<file path="src/rtl/rx_block_lock_pkg.sv">
// Shared PCS definitions for 64b/66b block alignment: sync header codes,
// lock-state encoding and default window sizes.
package rx_block_lock_pkg;

  localparam logic [1:0] SH_DATA = 2'b01;
  localparam logic [1:0] SH_CTRL = 2'b10;

  localparam int LOCK_CNT_DEF    = 64;
  localparam int INVALID_MAX_DEF = 16;
  localparam int SLIP_WAIT_DEF   = 4;

  typedef enum logic [1:0] {
    LS_RESET_CNT = 2'd0,
    LS_TEST_SH   = 2'd1,
    LS_SLIP      = 2'd2,
    LS_SLIP_WAIT = 2'd3
  } lock_state_e;

  function automatic logic sh_is_valid(input logic [1:0] sh);
    return (sh == SH_DATA) || (sh == SH_CTRL);
  endfunction

endpackage

</file>
<file path="src/rtl/rx_block_lock.sv">
// 64b/66b block lock: hunts for sync-header alignment by requesting gearbox
// bitslips, declares lock after a clean window and drops it on too many errors.
//
// state        | meaning
// LS_RESET_CNT | clear window counters, consumes no block
// LS_TEST_SH   | count headers of the current window, decide lock/slip
// LS_SLIP      | one-cycle bitslip request to the gearbox
// LS_SLIP_WAIT | discard SLIP_WAIT qualified blocks while the gearbox realigns
module rx_block_lock
  import rx_block_lock_pkg::*;
#(
  parameter int LOCK_CNT    = LOCK_CNT_DEF,
  parameter int INVALID_MAX = INVALID_MAX_DEF,
  parameter int SLIP_WAIT   = SLIP_WAIT_DEF
) (
  input  logic       i_rxc,
  input  logic       i_reset_n,
  input  logic [0:1] i_rx_header,
  input  logic       i_rx_valid,
  output logic       o_bitslip,
  output logic       o_block_lock,
  output logic [4:0] o_invalid_cnt
);

  localparam int SHW = $clog2(LOCK_CNT + 1);
  localparam int SWW = $clog2(SLIP_WAIT + 1);
  localparam logic [SHW-1:0] SH_LIMIT  = SHW'(LOCK_CNT);
  localparam logic [4:0]     INV_LIMIT = 5'(INVALID_MAX);
  localparam logic [SWW-1:0] SW_LAST   = SWW'(SLIP_WAIT - 1);

  lock_state_e    state_q, state_d;
  logic [SHW-1:0] sh_cnt_q, sh_cnt_d, sh_inc;
  logic [4:0]     inv_cnt_q, inv_cnt_d, inv_inc;
  logic [SWW-1:0] slip_cnt_q, slip_cnt_d;
  logic           lock_q, lock_d;
  logic           bitslip_q, bitslip_d;
  logic           hdr_ok;

  assign hdr_ok = sh_is_valid(i_rx_header);

  // Saturating increments so neither counter can ever wrap.
  always_comb begin
    sh_inc  = (sh_cnt_q == SH_LIMIT) ? sh_cnt_q : sh_cnt_q + 1'b1;
    inv_inc = inv_cnt_q;
    if (!hdr_ok && (inv_cnt_q < INV_LIMIT)) begin
      inv_inc = inv_cnt_q + 1'b1;
    end
  end

  always_comb begin
    state_d    = state_q;
    sh_cnt_d   = sh_cnt_q;
    inv_cnt_d  = inv_cnt_q;
    slip_cnt_d = slip_cnt_q;
    lock_d     = lock_q;
    bitslip_d  = 1'b0;
    case (state_q)
      LS_RESET_CNT: begin
        sh_cnt_d   = '0;
        inv_cnt_d  = '0;
        slip_cnt_d = '0;
        state_d    = LS_TEST_SH;
      end
      LS_TEST_SH: begin
        if (i_rx_valid) begin
          sh_cnt_d  = sh_inc;
          inv_cnt_d = inv_inc;
          if (lock_q) begin
            // Lock loss takes priority over a window completing on the same block.
            if (inv_inc >= INV_LIMIT) begin
              lock_d  = 1'b0;
              state_d = LS_SLIP;
            end else if (sh_inc == SH_LIMIT) begin
              state_d = LS_RESET_CNT;
            end
          end else if (!hdr_ok) begin
            state_d = LS_SLIP;
          end else if ((sh_inc == SH_LIMIT) && (inv_cnt_q == '0)) begin
            lock_d  = 1'b1;
            state_d = LS_RESET_CNT;
          end
        end
      end
      LS_SLIP: begin
        bitslip_d  = 1'b1;
        slip_cnt_d = '0;
        state_d    = LS_SLIP_WAIT;
      end
      LS_SLIP_WAIT: begin
        if (i_rx_valid) begin
          if (slip_cnt_q == SW_LAST) begin
            slip_cnt_d = '0;
            state_d    = LS_RESET_CNT;
          end else begin
            slip_cnt_d = slip_cnt_q + 1'b1;
          end
        end
      end
      default: state_d = LS_RESET_CNT;
    endcase
  end

  always_ff @(posedge i_rxc) begin
    if (!i_reset_n) begin
      state_q    <= LS_RESET_CNT;
      sh_cnt_q   <= '0;
      inv_cnt_q  <= '0;
      slip_cnt_q <= '0;
      lock_q     <= 1'b0;
      bitslip_q  <= 1'b0;
    end else begin
      state_q    <= state_d;
      sh_cnt_q   <= sh_cnt_d;
      inv_cnt_q  <= inv_cnt_d;
      slip_cnt_q <= slip_cnt_d;
      lock_q     <= lock_d;
      bitslip_q  <= bitslip_d;
    end
  end

  assign o_bitslip     = bitslip_q;
  assign o_block_lock  = lock_q;
  assign o_invalid_cnt = inv_cnt_q;

endmodule

</file>
<file path="config.mk">
export PLATFORM = asap7
export DESIGN_NAME = rx_block_lock
export DESIGN_NICKNAME = d
export VERILOG_FILES = /design/src/rtl/rx_block_lock_pkg.sv /design/src/rtl/rx_block_lock.sv
export SDC_FILE = /design/constraint.sdc
export NUM_CORES = 1
export LEC_CHECK = 0
export BUFFER_PORTS_ARGS = -buffer_cell BUFx2_ASAP7_75t_R
export CAP_MARGIN = 20
export CORE_ASPECT_RATIO = 0.7
export CORE_MARGIN = 1
export CORE_UTILIZATION = 23
export CORNER = BC
export CTS_CLUSTER_SIZE = 10
export DETAILED_ROUTE_END_ITERATION = 12
export PLACE_DENSITY = 0.39
export SLEW_MARGIN = 20
export SYNTH_ARGS = -nofsm -noshare
export SYNTH_HDL_FRONTEND = slang
export SYNTH_SLANG_ARGS = --single-unit
</file>
<file path="constraint.sdc">
# times in ps, capacitances in fF
create_clock -name i_rxc -period 370 [get_ports i_rxc]
set_input_delay 55.5 -clock i_rxc [delete_from_list [all_inputs] [get_ports i_rxc]]
set_output_delay 55.5 -clock i_rxc [all_outputs]
set_load 0.5 [all_outputs]
</file>
==> results of run 1 <==
[flip-flops by register name, indices dropped and copies added (netlist names)]
name,count
o_bitslip,1
slip_cnt_q,3
sh_cnt_q,7
o_invalid_cnt,5
o_block_lock,1
state_q,2
[tightest hold or removal path, delay by kind of cell, from the launching register on]
family	cells	cell delay, ps
DFF	1	42
and+or+nand+nor	1	11
AOI/OAI and AO/OA	1	7
[area by class of cell]
| type | count | area share |
|---|---|---|
| multi-input combinational | 83 | 0.495 |
| sequential | 19 | 0.317 |
| tap | 50 | 0.0835 |
| timing repair buffer | 11 | 0.0459 |
| inverter | 16 | 0.0418 |
| clock buffer | 4 | 0.0167 |
[kinds of logic after synthesis]
family | synth area share
buffers and inverters | 0.0839
and+or+nand+nor | 0.282
DFF | 0.358
AOI/OAI and AO/OA | 0.224
xor gates and xnor gates | 0.0518
[routing by layer]
metal  wire (um)  vias to the layer above  track usage
M1             -                      445            -
M2           157                      560       0.0970
M3           120                       34       0.0575
M4            19                        5       0.0178
M5             8                        0       0.0139
M6             0                        0            0
M7             0                        -            0
[metrics by stage]
stage,instances,util
after floorplan,123,-
after global placement,179,0.260
after detailed placement,179,0.260
after CTS,183,0.265
after global routing,183,0.265
final,183,0.265
[power groups by stage]
stage               clock [uW]  sequential [uW]  combinational [uW]
floorplan                    0             84.7                28.2
finish                    40.2             84.5                27.2
global placement             0             87.7                27.4
global route              42.8             84.9                28.8
detailed placement           0             87.7                27.4
CTS                       40.7             84.5                27.5
[final timing paths]
check                           cells after the start  slack (ps)                        to
worst max register to register                      5         189  sh_cnt_q[3]$_SDFFE_PN0P_
worst max-delay path                                5         189  sh_cnt_q[3]$_SDFFE_PN0P_
worst min register to register                      2          46  sh_cnt_q[6]$_SDFFE_PN0P_
worst min-delay path                                2          46  sh_cnt_q[6]$_SDFFE_PN0P_
[synth_stat cells]
cell type / number
INVx1: 14
BUFx3: 1
AND2x4: 1
OR2x2: 5
AND2x2: 4
BUFx2: 1
OA211x2: 1
NOR2x1: 3
DFFHQNx1: 19
OR2x4: 1
NOR3x1: 1
AOI21x1: 2
OAI21x1: 6
AO32x1: 1
AND5x1: 2
AOI211x1: 2
XNOR2x2: 2
BUFx4f: 1
INVx2: 2
XOR2x2: 3
AND4x1: 4
AND3x1: 13
OAI22x1: 1
OR5x1: 1
OR3x1: 5
OR4x1: 2
AO21x1: 9
BUFx6f: 2
NAND2x1: 4
OA21x2: 10
==> results.yml, run 1 <==
global_routing:
  grt_pass1_wl_um: 482
  grt_usage: 0.0378
  grt_pass1_vias: 999
  grt_overflow: 0
  grt_max_degree: 18
sta:
  timing.fmax_ghz: 5.53
  min_period_ps: 181
  hold_ws_ps: 46.4
  worst_pin_slew_ps: 60.2
  slew_violations: 0
  min_period_over_period: 0.489
  relSlewSlack: 0.812
  finalSetupTns_ps: 0
  fin_ws_ps: 189
  setup_viol: 0
  rsz0062_at_grt: "false"
  finClkSkew_ps: 2.48
  finalHoldViolCount: 0
die:
  die_h_um: 8.86
  die_w_um: 11.8
  dieArea_um2: 105
  core_region_area_um2: 66.0
  initial_utilization: 0.234
  io_pins: 12
  rows: 25
clock_network:
  root_buffer: "BUFx2"
  cts_tree: "done"
  htreeDepth: 1
  cts_setup_buffers: 0
  clkTransAtPathRegs_ps: 26
  cts_sinks: 19
  cts-resized-gates: 0
  holdBufCountCts: 0
  cts_buffers: 3
  clk_latency_ps: 34
  clock_tree.buffer_depth: 2
setup_path:
  slowest_delay_ps: 61
  arrival_ps: 209
  cp-startpoint: "state_q[1]$_SDFFE_PN0P_"
  critical_path.max_fanout: 7
  crit_buf_inv: 0
  cp_slowest_cell: "DFFHQNx1"
  critical_path_class: "reg2reg"
  crit_family: "simple AND/OR/NAND/NOR gates"
  crit_path_cell_trace: "OAI21x1, OR3x1, OR2x2, XOR2x2, AND2x2"
  startpoint_type: "register"
  r2r-start: "state_q[1]$_SDFFE_PN0P_"
  worst_ep_required_time_ps: 398
  critPathCaptureType: "register"
yosys:
  yosysSeqAreaShare: 0.358
  synth_area_leaders: "DFFHQNx1 (36%), AND3x1 (7.4%), OA21x2 (6.6%)"
  synth_seq_cells: 19
  synthesis.nets: 128
  yosysUniqueCellTypes: 30
  syn_inst: 123
  synth.avg_cell_area_um2: 0.126
  yosys.area.top_type: "DFFHQNx1"
  syn-cell-area_um2: 15.5
  yosysTopAreaCellShare: 0.358
  yosys_warnings: 1
power:
  power.internal_uw: 107
  p_sw_uw: 44.6
  total_power_uw: 152
  p_leak_uw: 0.0105
  pwr-share-clk: 0.265
  pwr-share-seq: 0.556
  switching_share: 0.293
  powerDensity_mw_per_mm2: 8700
  pwr-share-comb: 0.179
  ir_drop_uv: 1770
finish:
  multiInputGateArea_um2: 8.63
  num-nets-final: 139
  layout_common_cells: "DFFHQNx1 (19), BUFx2 (15), INVx1 (14)"
  area_growth_pct: 12.8
  n_fill_cell: 321
  layout_commonest_cell: "DFFHQNx1"
  n_antenna_cell: 0
  seqCellArea_um2: 5.54
  drive_above_1_share: 0.331
  finalInstanceArea_um2: 17.5
routing:
  drc: 0
  vias_per_cell: 5.70
  via_count: 1044
  firstDrtPassIters: 2
  ant_nets: 0
  wirelength_um: 306
  wl_per_cell_um: 1.67
  drt_iter0_markers: 3
placement:
  placed_area_um2: 17.2
  portBuffers: 11
  dp_hpwl_um: 232
  dp_worst_setup_slack_ps: 180
  gp_congestion: 0.516
run:
  maxCapViolCount: 0
hold_path:
  hold_class: "reg2reg"
  min_from: "sh_cnt_q[6]$_SDFFE_PN0P_"
outcome:
  status: "complete, no violations"
(Power assumes the default switching activity.)
==> run 2: changes to the inputs <==
==> constraint.sdc (replaced) <==
# times in ps, capacitances in fF
create_clock -name i_rxc -period 190 [get_ports i_rxc]
set_input_delay 28.5 -clock i_rxc [delete_from_list [all_inputs] [get_ports i_rxc]]
set_output_delay 28.5 -clock i_rxc [all_outputs]
set_load 0.5 [all_outputs]
==> results.yml, run 2 (synthesis gave the netlist of run 1 again) <==
finish:
  num-nets-final: 144
  multiInputGateArea_um2: 8.63
  layout_commonest_cell: "DFFHQNx1"
  largest_reg_flops: 7
  top_register: "sh_cnt_q"
  drive_above_1_share: 0.355
  seqCellArea_um2: 5.54
  layout_common_cells: "DFFHQNx1 (19), INVx1 (14), BUFx2 (14)"
  n_antenna_cell: 0
  final_util: 0.274
  n_fill_cell: 308
  area_growth_pct: 16.7
setup_path:
  startpoint_type: "register"
  critical_path_class: "reg2reg"
  critPathCaptureType: "register"
  arrival_ps: 200
  worst_ep_required_time_ps: 218
  critical_path.max_fanout: 7
die:
  initial_utilization: 0.234
  die_h_um: 8.86
  die_w_um: 11.8
  io_pins: 12
  core_region_area_um2: 66.0
  rows: 25
  dieArea_um2: 105
clock_network:
  cts_setup_buffers: 0
  cts_tree: "done"
  root_buffer: "BUFx2"
  cts-resized-gates: 0
  clk_latency_ps: 35
  cts_sinks: 19
  cts_buffers: 3
  holdBufCountCts: 0
  htreeDepth: 1
  clkTransAtPathRegs_ps: 27
  clock_tree.buffer_depth: 2
global_routing:
  grt_usage: 0.0393
  grt_pass1_wl_um: 503
  grt_pass1_vias: 1014
  grt_max_degree: 18
  grt_overflow: 0
sta:
  min_period_over_period: 0.905
  timing.fmax_ghz: 5.82
  slew_violations: 0
  min_period_ps: 172
  rsz0062_at_grt: "false"
  finalSetupTns_ps: 0
  finClkSkew_ps: 2.50
  relSlewSlack: 0.805
  worst_pin_slew_ps: 62.5
  finalHoldViolCount: 0
  setup_viol: 0
power:
  ir_drop_uv: 4260
  powerDensity_mw_per_mm2: 18400
  p_leak_uw: 0.0112
placement:
  dp_hpwl_um: 231
  gp_congestion: 0.532
  portBuffers: 11
routing:
  drt_iter0_markers: 39
  via_count: 1077
  vias_per_cell: 5.73
  firstDrtPassIters: 3
  wl_per_cell_um: 1.63
  drc: 0
  ant_nets: 0
  wirelength_um: 307
run:
  maxCapViolCount: 0
hold_path:
  hold_class: "in2reg"
outcome:
  status: "complete, no violations"
[run 2: cell types whose count changed in the layout (fill, tap and decap cells not counted)]
cell	change
BUFx3	+5
BUFx12	+1
BUFx2	-1
[run 2: final cells by class]
| class | count | share of cell area |
|---|---|---|
| repair buffers | 16 | 0.0687 |
| inverters | 16 | 0.0404 |
| well taps | 50 | 0.0808 |
| clock buffers | 4 | 0.0250 |
| multi-input cells | 83 | 0.478 |
| flip-flops and latches | 19 | 0.307 |
[run 2: where the power goes]
| group | switching [uW] | total, uW | internal, uW |
|---|---|---|---|
| Sequential | 6.69 | 163 | 156 |
| Combinational | 31.0 | 59.2 | 28.1 |
| Clock | 53.1 | 110 | 57.2 |
| Total | 90.8 | 332 | 241 |
[run 2: worst max-delay path, stage by stage, from the launching register on]
cell and delay [ps]:
DFFHQNx1 61, INVx2 15, OR3x1 37, OR2x2 24, OAI21x1 9, AND3x1 18
[run 2: metal layers]
metal  global-route usage  vias up  wire [um]  share of wire
M3                 0.0581       26        117           0.38
M5                 0.0127        0          8          0.026
M1                      -      455          -              -
M7                      0        -          0              0
M6                      0        0          0              0
M2                  0.106      591        161           0.52
M4                 0.0170        5         18          0.059
[run 2: metrics by stage]
step	total power [uW]	hold slack [ps]	cells	setup WS (ps)	instance area, um2
2_1_floorplan	220	28.6	123	22.4	15.5
3_3_place_gp	228	44.6	184	13.8	17.6
3_5_place_dp	229	45.0	184	15.3	17.6
4_1_cts	334	20.8	188	16.5	18.1
5_1_grt	342	21.9	188	10.0	18.1
6_report	332	21.3	188	18.1	18.1
[run 2: path summary, 6_finish.rpt]
| check | endpoint | from | slack [ps] | depth (start not counted) |
|---|---|---|---|---|
| worst max-delay path | sh_cnt_q[5]$_SDFFE_PN0P_ | state_q[1]$_SDFFE_PN0P_ | 18 | 5 |
| worst min-delay path | slip_cnt_q[1]$_SDFFE_PN0P_ | i_reset_n | 21 | 2 |
| worst max register to register | sh_cnt_q[5]$_SDFFE_PN0P_ | state_q[1]$_SDFFE_PN0P_ | 18 | 5 |
| worst min register to register | sh_cnt_q[6]$_SDFFE_PN0P_ | sh_cnt_q[6]$_SDFFE_PN0P_ | 46 | 2 |
